<file path="src/rtl/reset_sequencer.sv">
// Power-up reset sequencer: releases NSTAGES dependent resources in order, with a timed
// reset pulse, bounded ready wait, retries and sticky fault. Optional: RSTSEQ_LOCK_MONITOR_EN.
module reset_sequencer #(
  parameter int NSTAGES   = 3,
  parameter int HOLD      = 128,
  parameter int TIMEOUT   = 4096,
  parameter int MAX_RETRY = 3
) (
  input  logic               clk,
  input  logic               rst_n,
  input  logic [NSTAGES-1:0] stage_ready,
  output logic [NSTAGES-1:0] stage_rst,
  output logic               sys_rst,
  output logic               seq_done,
  output logic               fault,
  output logic [2:0]         fault_stage,
  output logic [7:0]         retry_total
);

  localparam int CNT_MAX = (HOLD > TIMEOUT) ? HOLD : TIMEOUT;
  localparam int CW      = $clog2(CNT_MAX) + 1;

  localparam logic [CW-1:0] HOLD_LAST  = CW'(HOLD - 1);
  localparam logic [CW-1:0] TO_LAST    = CW'(TIMEOUT - 1);
  localparam logic [2:0]    LAST_STAGE = 3'(NSTAGES - 1);
  localparam logic [3:0]    RETRY_LIM  = 4'(MAX_RETRY);

  typedef enum logic [1:0] {
    S_ASSERT = 2'b00,
    S_WAIT   = 2'b01,
    S_DONE   = 2'b10,
    S_FAULT  = 2'b11
  } state_t;

  state_t             state_q, state_d;
  logic [2:0]         cur_q, cur_d;
  logic [CW-1:0]      cnt_q, cnt_d;
  logic [3:0]         tries_q, tries_d;
  logic [7:0]         retry_q, retry_d;
  logic [2:0]         fstage_q, fstage_d;
  logic [NSTAGES-1:0] stage_rst_q, stage_rst_d;
  logic               sys_rst_q, sys_rst_d;
  logic               seq_done_q, seq_done_d;
  logic               fault_q, fault_d;
  logic [7:0]         ready_ext_s;

  function automatic logic [7:0] sat_inc8(input logic [7:0] v);
    if (v == 8'hFF) begin
      return 8'hFF;
    end else begin
      return v + 8'd1;
    end
  endfunction

`ifdef RSTSEQ_LOCK_MONITOR_EN
  function automatic logic [2:0] lowest_zero(input logic [7:0] v);
    logic [2:0] idx;
    idx = 3'd0;
    for (int i = 7; i >= 0; i--) begin
      if (!v[i]) begin
        idx = 3'(i);
      end
    end
    return idx;
  endfunction
`endif

  // Unused upper lanes read as ready so they never trigger resequencing or index out of range
  always_comb begin
    ready_ext_s = 8'hFF;
    ready_ext_s[NSTAGES-1:0] = stage_ready;
  end

  // Sequencer next-state logic
  always_comb begin
    state_d  = state_q;
    cur_d    = cur_q;
    cnt_d    = cnt_q;
    tries_d  = tries_q;
    retry_d  = retry_q;
    fstage_d = fstage_q;
    case (state_q)
      S_ASSERT: begin
        if (cnt_q == HOLD_LAST) begin
          cnt_d   = '0;
          state_d = S_WAIT;
        end else begin
          cnt_d = cnt_q + CW'(1);
        end
      end
      S_WAIT: begin
        if (ready_ext_s[cur_q]) begin
          cnt_d = '0;
          if (cur_q == LAST_STAGE) begin
            state_d = S_DONE;
          end else begin
            cur_d   = cur_q + 3'd1;
            tries_d = 4'd0;
            state_d = S_ASSERT;
          end
        end else if (cnt_q == TO_LAST) begin
          cnt_d = '0;
          if (tries_q == RETRY_LIM) begin
            state_d  = S_FAULT;
            fstage_d = cur_q;
          end else begin
            tries_d = tries_q + 4'd1;
            retry_d = sat_inc8(retry_q);
            state_d = S_ASSERT;
          end
        end else begin
          cnt_d = cnt_q + CW'(1);
        end
      end
      S_DONE: begin
`ifdef RSTSEQ_LOCK_MONITOR_EN
        if (!(&ready_ext_s)) begin
          state_d = S_ASSERT;
          cur_d   = lowest_zero(ready_ext_s);
          cnt_d   = '0;
          tries_d = 4'd0;
          retry_d = sat_inc8(retry_q);
        end else begin
          state_d = S_DONE;
        end
`else
        state_d = S_DONE;
`endif
      end
      S_FAULT: begin
        state_d = S_FAULT;
      end
      default: begin
        state_d = S_ASSERT;
        cur_d   = 3'd0;
        cnt_d   = '0;
        tries_d = 4'd0;
      end
    endcase
  end

  // Output decode from the next state so every output comes straight from a flop
  always_comb begin
    stage_rst_d = '0;
    sys_rst_d   = 1'b1;
    seq_done_d  = 1'b0;
    fault_d     = 1'b0;
    case (state_d)
      S_DONE: begin
        sys_rst_d  = 1'b0;
        seq_done_d = 1'b1;
      end
      S_FAULT: begin
        fault_d = 1'b1;
      end
      default: begin
        fault_d = 1'b0;
      end
    endcase
    for (int i = 0; i < NSTAGES; i++) begin
      if (state_d == S_DONE) begin
        stage_rst_d[i] = 1'b0;
      end else if (3'(i) > cur_d) begin
        stage_rst_d[i] = 1'b1;
      end else if (3'(i) == cur_d) begin
        stage_rst_d[i] = (state_d == S_ASSERT) || (state_d == S_FAULT);
      end else begin
        stage_rst_d[i] = 1'b0;
      end
    end
  end

  // Sequencer state registers
  always_ff @(posedge clk or negedge rst_n) begin
    if (!rst_n) begin
      state_q  <= S_ASSERT;
      cur_q    <= 3'd0;
      cnt_q    <= '0;
      tries_q  <= 4'd0;
      retry_q  <= 8'd0;
      fstage_q <= 3'd0;
    end else begin
      state_q  <= state_d;
      cur_q    <= cur_d;
      cnt_q    <= cnt_d;
      tries_q  <= tries_d;
      retry_q  <= retry_d;
      fstage_q <= fstage_d;
    end
  end

  // Output registers
  always_ff @(posedge clk or negedge rst_n) begin
    if (!rst_n) begin
      stage_rst_q <= '1;
      sys_rst_q   <= 1'b1;
      seq_done_q  <= 1'b0;
      fault_q     <= 1'b0;
    end else begin
      stage_rst_q <= stage_rst_d;
      sys_rst_q   <= sys_rst_d;
      seq_done_q  <= seq_done_d;
      fault_q     <= fault_d;
    end
  end

  assign stage_rst   = stage_rst_q;
  assign sys_rst     = sys_rst_q;
  assign seq_done    = seq_done_q;
  assign fault       = fault_q;
  assign fault_stage = fstage_q;
  assign retry_total = retry_q;

endmodule
</file>
<file path="config.mk">
export PLATFORM = ihp-sg13g2
export DESIGN_NAME = reset_sequencer
export DESIGN_NICKNAME = d
export VERILOG_FILES = /design/src/rtl/reset_sequencer.sv
export SDC_FILE = /design/constraint.sdc
export NUM_CORES = 1
export LEC_CHECK = 0
export ABC_AREA = 1
export BUFFER_PORTS_ARGS = -buffer_cell sg13g2_buf_4
export CORE_MARGIN = 18
export CORE_UTILIZATION = 30
export DETAILED_ROUTE_END_ITERATION = 7
export PLACE_DENSITY = 0.58
export SLEW_MARGIN = 20
export SYNTH_ARGS = -nofsm -noshare
export SYNTH_HDL_FRONTEND = slang
export SYNTH_SLANG_ARGS = --single-unit
</file>
<file path="constraint.sdc">
create_clock -name clk -period 3.6 [get_ports clk]
set_clock_uncertainty 0.05 [all_clocks]
set_input_delay 0.36 -clock clk [delete_from_list [all_inputs] [get_ports clk]]
set_output_delay 0.36 -clock clk [all_outputs]
set_load 0.05 [all_outputs]
</file>
==> results by group, run 1 <==
STA
  – Max-fanout violation count: 0
  – Worst slew pin tran: 0.240 ns
  – Fin crit share: 48.3%
  – Slew Limit Fails: 0
  – Final Setup Violations: 0
  – Maximum clock rate: 0.575 GHz
  – Slew headroom: 90.4%
  – Setup tns final: 0 ns
  – RSZ-0062 raised after global routing: no
  – Min Hold Slack: 0.229 ns
  – Final Hold Vio Count: 0
  – Tmin final: 1.74 ns

Run status
  – Outcome: complete, no violations

Pwr
  – Power Internal: 655 uW
  – Net Sw Frac: 13.4%
  – Clock power share: 24.6%
  – Sequential Power Share: 73.9%
  – Static leakage: 476 nW
  – Logic gate share of total power: 1.5%
  – Max VDD drop: 0.998 mV
  – Power per Cell Area: 193 nW/um2
  – NetSw: 101 uW

Die
  – Boundary Pins: 22
  – Initial Util: 30.4%
  – Die X-Extent: 143 um
  – Tap Count: 0
  – Core Area: 11,300 um2
  – Cell Rows: 28
  – Die height: 143 um
  – Die area: 20,400 um2

Critical path
  – Crit. End Element: flop
  – R2r startpoint: cnt_q[3]
  – CP Class: flop to flop
  – Critical-path cell list: nand3_1 > nor3_2 > nand4_1 > nor3_2 > nand2_2 > nor2_2 > nand2_2 > nor2_2 > nand3_1 > nand2b_1 > nand2_1 > nand2_1
  – WP data required: 3.65 ns
  – CP max stage cell: nand4_1
  – Slowest stage delay, CP: 0.24 ns
  – Worst Path Arrival: 1.78 ns
  – R2R depth: 12
  – Worst Path Max Fanout: 5
  – Reg2Reg Setup Slack: 1.86 ns
  – Worst setup endpoint: retry_total[5]
  – Reg-to-Reg End: retry_total[5]
  – Critical Path Start: cnt_q[3]
  – Kind of start point of the critical path: flop

Yosys
  – Synth Instances: 215
  – Most common cell in the synthesized netlist: dfrbpq_1
  – Syn Area/Cell: 15.9 um2
  – Largest cells by area after synthesis: dfrbpq_1, nor2_1, a21oi_1
  – Synth Net Count: 220
  – Synth top cells by count: dfrbpq_1, inv_1, nor2_1, nand2_1, a21oi_1
  – Unique cell type count in the Yosys netlist: 23
  – Top FF cell, synth: dfrbpq_1
  – Yosys reg bits: 39
  – Ys Warns: 1
  – Cell taking the most area after synthesis: dfrbpq_1
  – Top cell type's share of synthesized area: 55.8%
  – Synthesized cell area: 3420 um2
  – Seq/Total Area, Yosys: 55.8%

Placed design
  – Placed cell count: 243
  – IO buf count: 21
  – DP Wirelength: 4.04 mm
  – DP Area: 3770 um2
  – Gp weighted congestion: 0.479

Routing
  – Via count: 1,433
  – WL Metal2: 2.67 mm
  – DRC: 0
  – Pre-Repair DR Iteration Count: 4
  – Routed Metal3 length: 2.50 mm
  – Metal4 routed WL: 28 um
  – 1st-iter DRT viols: 44
  – WL per Instance: 20.6 um
  – ANT nets after route: 0
  – Via density: 5.66
  – Routed WL: 5.20 mm

Cells and area
  – Synthesis-to-finish area growth: 14.1%
  – Post-route cell area: 3910 um2
  – Final Util: 34.7%
  – Nets: 259
  – Ant diodes: 0
  – Fraction of layout cells with a size suffix above 1: 20.6%
  – Final cell count without fillers: 253

GRT
  – Initial antenna violation count: 0
  – Pin count of the biggest net entering global routing: 9
  – Wire length of the first global-routing pass: 8.60 mm
  – Total Routing Usage GR: 3.89%
  – Vias in the first global route: 1,518
  – Gr ovfl total: 0

Clock tree
  – Clock Path Buffers: 2
  – Worst-Skew Late Latency: 0.23 ns
  – Reg clk slew, reported paths: 0.04 ns
  – Post_cts resized: 0
  – Sink Count: 39
  – TritonCTS buffer count: 9
  – CTS Root Buffer Type: buf_4
  – CTS tree: built
  – CTS hold repair buffers: 0
  – CTS H-tree lvls: 3
  – Post CTS Setup Buffer Count: 0

Worst hold path
  – Worst hold path type: flop to flop

Flow run
  – Max Cap Viol: 0
state kept, by name, summed over array words and instances, names as in the netlist:
register	cells
cnt_q	13
cur_q	3
fault	1
fault_stage	3
retry_total	8
seq_done	1
stage_rst	3
state_q	2
sys_rst	1
tries_q	4
routing by layer:
layer	global-route usage [%]	vias up	part of all wire (%)
Metal1	-	802	-
Metal2	9.12	622	51
Metal3	6.70	9	48
Metal4	0	0	0.54
Metal5	0	-	0
power groups by stage:
stage	registers (mW)	logic (mW)	clock network (mW)
2_1_floorplan	0.565	0.00169	0
3_3_place_gp	0.565	0.0117	0
3_5_place_dp	0.565	0.0117	0
4_1_cts	0.558	0.0117	0.194
5_1_grt	0.558	0.0127	0.211
6_report	0.559	0.0113	0.186
layout by cell type, fill, tap and decap left out, types with 6 or more instances in the layout:
cell	count
nor3_1	11
nand3_1	12
o21ai_1	10
a21oi_1	19
inv_1	32
xnor2_1	6
buf_4	30
dfrbpq_1	39
nand2_1	23
nand2_2	10
nor2_1	28
buf_1	8
logic make-up after synthesis:
group / share of synthesized area [%]
AOI/OAI and AO/OA: 8.96
xor gates and xnor gates: 2.54
buffers and inverters: 5.78
DFF: 55.8
and+or+nand+nor: 26.9
final cells by class:
cell class	instances	area (um2)
repair buffers	29	363
clock buffers	9	131
inverters	33	183
fillers	744	7370
flip-flops and latches	39	1910
clock inverters	1	5.44
multi-input cells	142	1320
worst max-delay path: cells and delay by family, from the launching register on:
| family | cells | cell delay, ns |
|---|---|---|
| flip-flops | 1 | 0.21 |
| AND/OR/NAND/NOR | 12 | 1.35 |
worst min-delay path by stage:
| stage | to | cells after the start | startpoint |
|---|---|---|---|
| 2_1_floorplan | tries_q[1] | 2 | tries_q[1] |
| 3_3_place_gp | fault_stage[2] | 1 | fault_stage[2] |
| 3_5_place_dp | fault_stage[2] | 1 | fault_stage[2] |
| 4_1_cts | fault_stage[2] | 1 | fault_stage[2] |
| 5_1_grt | fault_stage[2] | 1 | fault_stage[2] |
| 6_report | fault_stage[2] | 1 | fault_stage[2] |
metrics by stage:
step,total power [mW],setup slack [ns]
global placement,0.577,1.94
CTS,0.764,1.87
global route,0.781,1.65
finish,0.756,1.86
floorplan,0.567,2.10
detailed placement,0.577,1.89
No activity file was read; power rests on OpenSTA's default activity.
==> run 2, diff against run 1 <==
--- a/config.mk
+++ b/config.mk
@@ -10,7 +10,7 @@
 export CORE_MARGIN = 18
 export CORE_UTILIZATION = 30
 export DETAILED_ROUTE_END_ITERATION = 7
-export PLACE_DENSITY = 0.58
+export PLACE_DENSITY = 0.6
 export SLEW_MARGIN = 20
 export SYNTH_ARGS = -nofsm -noshare
 export SYNTH_HDL_FRONTEND = slang
==> constraint.sdc (replaced) <==
create_clock -name clk -period 1.4 [get_ports clk]
set_clock_uncertainty 0.05 [all_clocks]
set_input_delay 0.14 -clock clk [delete_from_list [all_inputs] [get_ports clk]]
set_output_delay 0.14 -clock clk [all_outputs]
set_load 0.05 [all_outputs]
==> run 2 against run 1 <==
  * The flow now finishes with violations (setup timing)
  * Via count up 16%
  * Worst hold slack worse by 0.16 ns
  * Sequential power rose to 2.6 times the previous value
  * Sequential share of layout area down 5.7 points
  * Die area unchanged
  * Setup slack worse by 2.0 ns
  * Core utilization up 4.6 points
  * Critical path depth unchanged
  * First-iteration DRC count up 36%
  * Register-to-register slack worse by 2.0 ns
  * Non-clock buffer count up 49
  * Critical path type unchanged
  * Critical endpoint unchanged
  * Highest routed layer is now Metal5
==> results by group, run 2 (synthesized netlist as in run 1, its figures left out) <==
Die
  – Boundary Pins: 22 (unchanged)
  – Initial Util: 30.4% (unchanged)
  – Die area: 20,400 um2 (unchanged)
  – Die height: 143 um (unchanged)
  – Core Area: 11,300 um2 (unchanged)
  – Cell Rows: 28 (unchanged)
  – Tap Count: 0 (unchanged)
  – Die X-Extent: 143 um (unchanged)

STA
  – Slew headroom: 89.5% (-0.99 points)
  – Final WS setup: -0.0958 ns (-1.96 ns)
  – Max-fanout violation count: 0 (unchanged)
  – Final Hold Vio Count: 0 (unchanged)
  – Fin crit share: 107% (+59 points)
  – Tmin final: 1.50 ns (-0.243 ns)
  – Min Hold Slack: 0.0682 ns (-0.161 ns)
  – Final Setup Violations: 17 (+17)
  – Slew Limit Fails: 0 (unchanged)
  – RSZ-0062 raised after global routing: yes
  – Maximum clock rate: 0.669 GHz (+16%)
  – Worst slew pin tran: 0.264 ns (+0.0248 ns)

Critical path
  – Critical-path cell list: nand3_1 > nor3_2 > nand4_1 > nor3_2 > nand2_2 > nor2_2 > nand2_2 > nor2_2 > nand3_1 > nand2b_1 > nand2_1 > nand2_1
  – WP data required: 1.46 ns (-2.19 ns)
  – Reg-to-Reg End: retry_total[5]
  – Worst Path Arrival: 1.56 ns (-0.22 ns)
  – Worst Path Max Fanout: 5 (unchanged)
  – Crit. End Element: flop
  – CP Class: flop to flop
  – R2r startpoint: cnt_q[3]
  – Worst Path Buf+Inv: 0 (unchanged)
  – R2R depth: 12 (unchanged)
  – Kind of start point of the critical path: flop
  – Slowest stage delay, CP: 0.19 ns (-0.05 ns)
  – Cell class contributing the biggest share of worst-path delay: simple AND/OR/NAND/NOR gates
  – CP max stage cell: dfrbpq_2
  – Reg2Reg Setup Slack: -0.1 ns (-1.96 ns)

Clock tree
  – CTS hold repair buffers: 0 (unchanged)
  – Worst-Skew Late Latency: 0.23 ns (about the same)
  – CTS tree: built
  – CTS Root Buffer Type: buf_4
  – Sink Count: 39 (unchanged)
  – Reg clk slew, reported paths: 0.04 ns (about the same)
  – Clock Path Buffers: 2 (unchanged)
  – TritonCTS buffer count: 9 (unchanged)
  – CTS H-tree lvls: 3 (unchanged)

GRT
  – Gr ovfl total: 0 (unchanged)
  – Vias in the first global route: 1,696 (+12%)
  – Total Routing Usage GR: 4.23% (+0.34 points)
  – Wire length of the first global-routing pass: 9.43 mm (+9.7%)
  – Pin count of the biggest net entering global routing: 9 (unchanged)
  – Initial antenna violation count: 0 (unchanged)

Cells and area
  – Fraction of layout cells with a size suffix above 1: 26.6% (+6.1 points)
  – Final cell count without fillers: 308 (+22%)
  – Final Util: 39.3% (+4.6 points)
  – # fillers: 739 (-0.67%)
  – Synthesis-to-finish area growth: 29.4%
  – Nets: 308 (+19%)
  – Most frequent cells in the layout: buf_1, dfrbpq_1, buf_4
  – Sequential cell area: 1910 um2 (about the same)
  – Area occupied by multi-input gates: 1400 um2 (+6.2%)
  – Biggest register: cnt_q
  – Ant diodes: 0 (unchanged)
  – Number of flip-flops under the largest register name: 13 (unchanged)
  – Most common cell after layout, fill and taps aside: buf_1

Flow run
  – Max Cap Viol: 0 (unchanged)

Pwr
  – Static leakage: 445 nW (-6.6%)
  – Total power: 2.01 mW (+170%)
  – Power per Cell Area: 454 nW/um2 (+130%)
  – Max VDD drop: 3.16 mV (+220%)

Worst hold path
  – Worst hold path type: input port to async pin

Routing
  – Routed Metal3 length: 2.57 mm (+2.8%)
  – Top sig layer: Metal5
  – ANT nets after route: 0 (unchanged)
  – Via count: 1,661 (+16%)
  – WL Metal2: 3.16 mm (+18%)
  – DRC: 0 (unchanged)
  – WL per Instance: 18.8 um (-8.5%)
  – Pre-Repair DR Iteration Count: 4 (unchanged)
  – Routed WL: 5.79 mm (+11%)
  – Via density: 5.39 (-4.8%)
  – 1st-iter DRT viols: 60 (+36%)
  – Metal4 routed WL: 57 um (+100%)

Placed design
  – DP Wirelength: 4.22 mm (+4.4%)
  – Placed cell count: 279 (+15%)
  – IO buf count: 21 (unchanged)
  – Pre-CTS setup slack: -0.0857 ns (-1.97 ns)
  – Gp weighted congestion: 0.477 (-0.29%)

Run status
  – Failing checks: setup timing
  – Outcome: finished, violations left
run 2: cell count changes in the layout (fill, tap and decap cells not counted), moves of 2 or more:
cell / before / now
buf_2: 0 / 6
buf_1: 8 / 55
a21oi_2: 2 / 7
inv_1: 32 / 30
a21oi_1: 19 / 14
inv_2: 2 / 4
nand2_1: 23 / 18
nand2_2: 10 / 15
nor2_2: 3 / 10
nor2_1: 28 / 21
run 2: layer usage:
metal / up-vias / GRT usage (%)
Metal5: - / 0
Metal4: 2 / 0
Metal3: 23 / 6.56
Metal2: 725 / 10.9
Metal1: 911 / -
run 2: area by class of cell:
| type | instances | area share [%] |
|---|---|---|
| sequential | 39 | 43.2 |
| clock buffer | 15 | 3.93 |
| clock inverter | 1 | 0.123 |
| multi-input combinational | 142 | 31.5 |
| timing repair buffer | 78 | 17.0 |
| inverter | 33 | 4.22 |
run 2: through the flow:
step	setup TNS, ns	instance area, um2
3_5_place_dp	-0.642	4050
4_1_cts	-0.909	4360
6_report	-1.01	4430
3_3_place_gp	-0.476	4050
5_1_grt	-4.85	4430
2_1_floorplan	-0.305	3430
run 2: worst max-delay path by stage:
| stage | from | endpoint | slack [ns] | cells past startpoint |
|---|---|---|---|---|
| 4_1_cts | cnt_q[3] | tries_q[1] | -0.08 | 11 |
| 3_3_place_gp | cnt_q[4] | retry_total[5] | -0.08 | 11 |
| 6_report | cnt_q[3] | retry_total[5] | -0.1 | 12 |
| 3_5_place_dp | cnt_q[3] | retry_total[6] | -0.09 | 11 |
| 2_1_floorplan | cnt_q[3] | retry_total[5] | -0.08 | 12 |
| 5_1_grt | cnt_q[4] | retry_total[5] | -0.29 | 11 |
run 2: what timing repair did:
item / CTS / global route
endpoints found under the setup margin: 17 / 27
resized for setup: 10 / 17
pin swaps: 5 / 5
setup buffers: 14 / 7
run 2: where the power goes:
part / internal (mW) / switching, mW
Sequential: 1.44 / 0
Combinational: 0.00972 / 0.0198
Clock: 0.285 / 0.257
Total: 1.73 / 0.277
run 2: worst reg2reg max path: cells and delay by family, from the launching register on:
family	cells	stage delay, ns
AND/OR/NAND/NOR	12	1.15
flip-flops	1	0.19
==> run 3, diff against run 2 <==
--- a/config.mk
+++ b/config.mk
@@ -11,6 +11,7 @@
 export CORE_UTILIZATION = 30
 export DETAILED_ROUTE_END_ITERATION = 7
 export PLACE_DENSITY = 0.6
+export REMOVE_ABC_BUFFERS = 1
 export SLEW_MARGIN = 20
 export SYNTH_ARGS = -nofsm -noshare
 export SYNTH_HDL_FRONTEND = slang
==> run 3 against run 2 <==
  * The flow still finishes with violations (setup timing)
  * Total power down 2.4%
  * Worst hold slack better by 0.0063 ns
  * Highest routed layer is now Metal4
  * Register-to-register slack worse by 0.03 ns
  * Largest cell class unchanged
  * Design area down 2.0%
  * Die area unchanged
  * Flip-flop and latch count unchanged
  * Combinational power up 4%
  * Sequential share of layout area up 0.90 points
  * Final cell count down 3.6%
==> results by group, run 3 (synthesized netlist as in run 1, its figures left out) <==
Run status
  – Outcome: finished, violations left
  – Failing checks: setup timing

Clock tree
  – Clock Path Buffers: 2 (unchanged)
  – CTS tree: built
  – Reg clk slew, reported paths: 0.04 ns (about the same)
  – Worst-Skew Late Latency: 0.23 ns (about the same)
  – CTS H-tree lvls: 3 (unchanged)
  – CTS Root Buffer Type: buf_4
  – TritonCTS buffer count: 9 (unchanged)
  – CTS hold repair buffers: 0 (unchanged)
  – Sink Count: 39 (unchanged)

Pwr
  – Power per Cell Area: 452 nW/um2 (-0.41%)
  – Power Internal: 1.68 mW (-2.8%)
  – Sequential Power Share: 73.3% (+1.8 points)
  – Total power: 1.96 mW (-2.4%)
  – Static leakage: 450 nW (+1.2%)
  – Clock power share: 25.1% (-1.9 points)
  – Net Sw Frac: 14.1% (+0.28 points)
  – Logic gate share of total power: 1.6% (about the same)
  – NetSw: 276 uW (-0.46%)
  – Max VDD drop: 4.12 mV (+30%)

Cells and area
  – Most common cell after layout, fill and taps aside: buf_1
  – Ant diodes: 0 (unchanged)
  – Most frequent cells in the layout: buf_1, dfrbpq_1, inv_1, buf_4
  – # fillers: 740 (+0.14%)
  – Synthesis-to-finish area growth: 26.7%
  – Final Util: 38.5% (-0.80 points)
  – Biggest register: cnt_q
  – Nets: 303 (-1.6%)
  – Number of flip-flops under the largest register name: 13 (unchanged)
  – Fraction of layout cells with a size suffix above 1: 26.3% (-0.36 points)

Routing
  – Via count: 1,606 (-3.3%)
  – 1st-iter DRT viols: 94 (+57%)
  – ANT nets after route: 0 (unchanged)
  – Via density: 5.41 (+0.27%)
  – DRC: 0 (unchanged)
  – Pre-Repair DR Iteration Count: 4 (unchanged)
  – Routed WL: 5.85 mm (+0.98%)
  – WL per Instance: 19.7 um (+4.7%)

Critical path
  – Crit. End Element: flop
  – Kind of start point of the critical path: flop
  – Worst Path Max Fanout: 4 (-1)
  – WP data required: 1.47 ns (about the same)
  – Critical-path cell list: nand3_1 > nor3_2 > nand4_1 > nor3_2 > nand2_2 > nor2_2 > nand3b_1 > nor3_2 > nand2_2 > nand2_1 > nand2_1
  – Reg2Reg Setup Slack: -0.13 ns (-0.03 ns)
  – R2R depth: 11 (-1)
  – Most used cell, CP: nor3_2
  – Worst Path Buf+Inv: 0 (unchanged)
  – R2r startpoint: cnt_q[4]
  – Slowest stage delay, CP: 0.19 ns (about the same)
  – Worst Path Arrival: 1.59 ns (+0.03 ns)
  – Cell class contributing the biggest share of worst-path delay: simple AND/OR/NAND/NOR gates
  – CP max stage cell: dfrbpq_1
  – CP Class: flop to flop
  – Reg-to-Reg End: retry_total[5]

STA
  – Final WS setup: -0.126 ns (-0.0297 ns)
  – Final Hold Vio Count: 0 (unchanged)
  – Worst slew pin tran: 0.229 ns (-0.0358 ns)
  – Slew headroom: 90.9% (+1.4 points)
  – Min Hold Slack: 0.0745 ns (+0.00631 ns)
  – Fin crit share: 109% (+2.1 points)
  – Maximum clock rate: 0.656 GHz (-1.9%)
  – RSZ-0062 raised after global routing: yes
  – Max-fanout violation count: 0 (unchanged)
  – Slew Limit Fails: 0 (unchanged)
  – Final Setup Violations: 17 (unchanged)
  – Tmin final: 1.53 ns (+0.0297 ns)

Die
  – Die height: 143 um (unchanged)
  – Tap Count: 0 (unchanged)
  – Boundary Pins: 22 (unchanged)
  – Cell Rows: 28 (unchanged)
  – Initial Util: 30.4% (unchanged)
  – Die X-Extent: 143 um (unchanged)
  – Core Area: 11,300 um2 (unchanged)
  – Die area: 20,400 um2 (unchanged)

GRT
  – Metal3 usage: 7.46% (+0.90 points)
  – Wire length of the first global-routing pass: 9.78 mm (+3.7%)
  – GRT Metal2 Usage: 10.2% (-0.65 points)
  – Total Routing Usage GR: 4.37% (+0.14 points)
  – Gr ovfl total: 0 (unchanged)
  – Pin count of the biggest net entering global routing: 9 (unchanged)
  – GRT Max-Usage Layer: Metal2
  – Global-route track usage on Metal4: 0.115% (+0.12 points)
  – Vias in the first global route: 1,692 (-0.24%)
  – Initial antenna violation count: 0 (unchanged)

Worst hold path
  – Worst hold path type: input port to async pin

Flow run
  – Max Cap Viol: 0 (unchanged)

Placed design
  – Pre-CTS setup slack: -0.0999 ns (-0.0142 ns)
  – Gp weighted congestion: 0.479 (+0.40%)
  – DP Wirelength: 4.43 mm (+4.9%)
  – IO buf count: 21 (unchanged)
## run 3: how the worst max path moves through the flow
stage,slack (ns),endpoint,start,cells after the start
floorplan,-0.09,retry_total[5],cnt_q[3],12
global placement,-0.04,retry_total[5],cnt_q[4],11
detailed placement,-0.1,retry_total[5],cnt_q[4],12
CTS,-0.10,retry_total[5],cnt_q[4],11
global route,-0.27,retry_total[6],cnt_q[4],11
finish,-0.13,retry_total[5],cnt_q[4],11
## run 3: repair_timing
item                                    4_1_cts  5_1_grt
pin swaps                                     8        9
endpoints found under the setup margin       19       21
gates resized for setup                      10       14
setup buffers                                 9        1
## run 3: worst register-to-register path, delay by kind of cell, from the launching register on
family	cells	stage delay (ns)
AND/OR/NAND/NOR	11	1.18
flip-flops	1	0.19
## run 3: area by class of cell
cell class	count	area (um2)	area share [%]
inverters	33	185	4.27
multi-input cells	142	1410	32.5
clock inverters	1	5.44	0.125
repair buffers	73	697	16.1
clock buffers	9	131	3.01
flip-flops and latches	39	1910	44.1
## run 3: per-stage QoR
stage,instances,instance area [um2],setup TNS [ns]
finish,297,4340,-1.45
global route,297,4340,-3.73
CTS,301,4310,-1.32
detailed placement,282,4060,-0.838
global placement,282,4060,-0.202
floorplan,214,3410,-0.441
## run 3: metal layers
metal   routed length, um  up-vias  share of wire, %
Metal1                  -      894                 -
Metal2               3030      691                52
Metal3               2710       21                46
Metal4                120        0               2.1
Metal5                  0        -                 0
## run 3: power by group through the flow
stage / clock network [mW] / logic [mW] / registers, mW
after floorplan: 0 / 0.00431 / 1.45
after global placement: 0 / 0.0306 / 1.45
after detailed placement: 0 / 0.0306 / 1.45
after CTS: 0.506 / 0.0309 / 1.44
after global routing: 0.551 / 0.0347 / 1.43
final: 0.493 / 0.0307 / 1.44
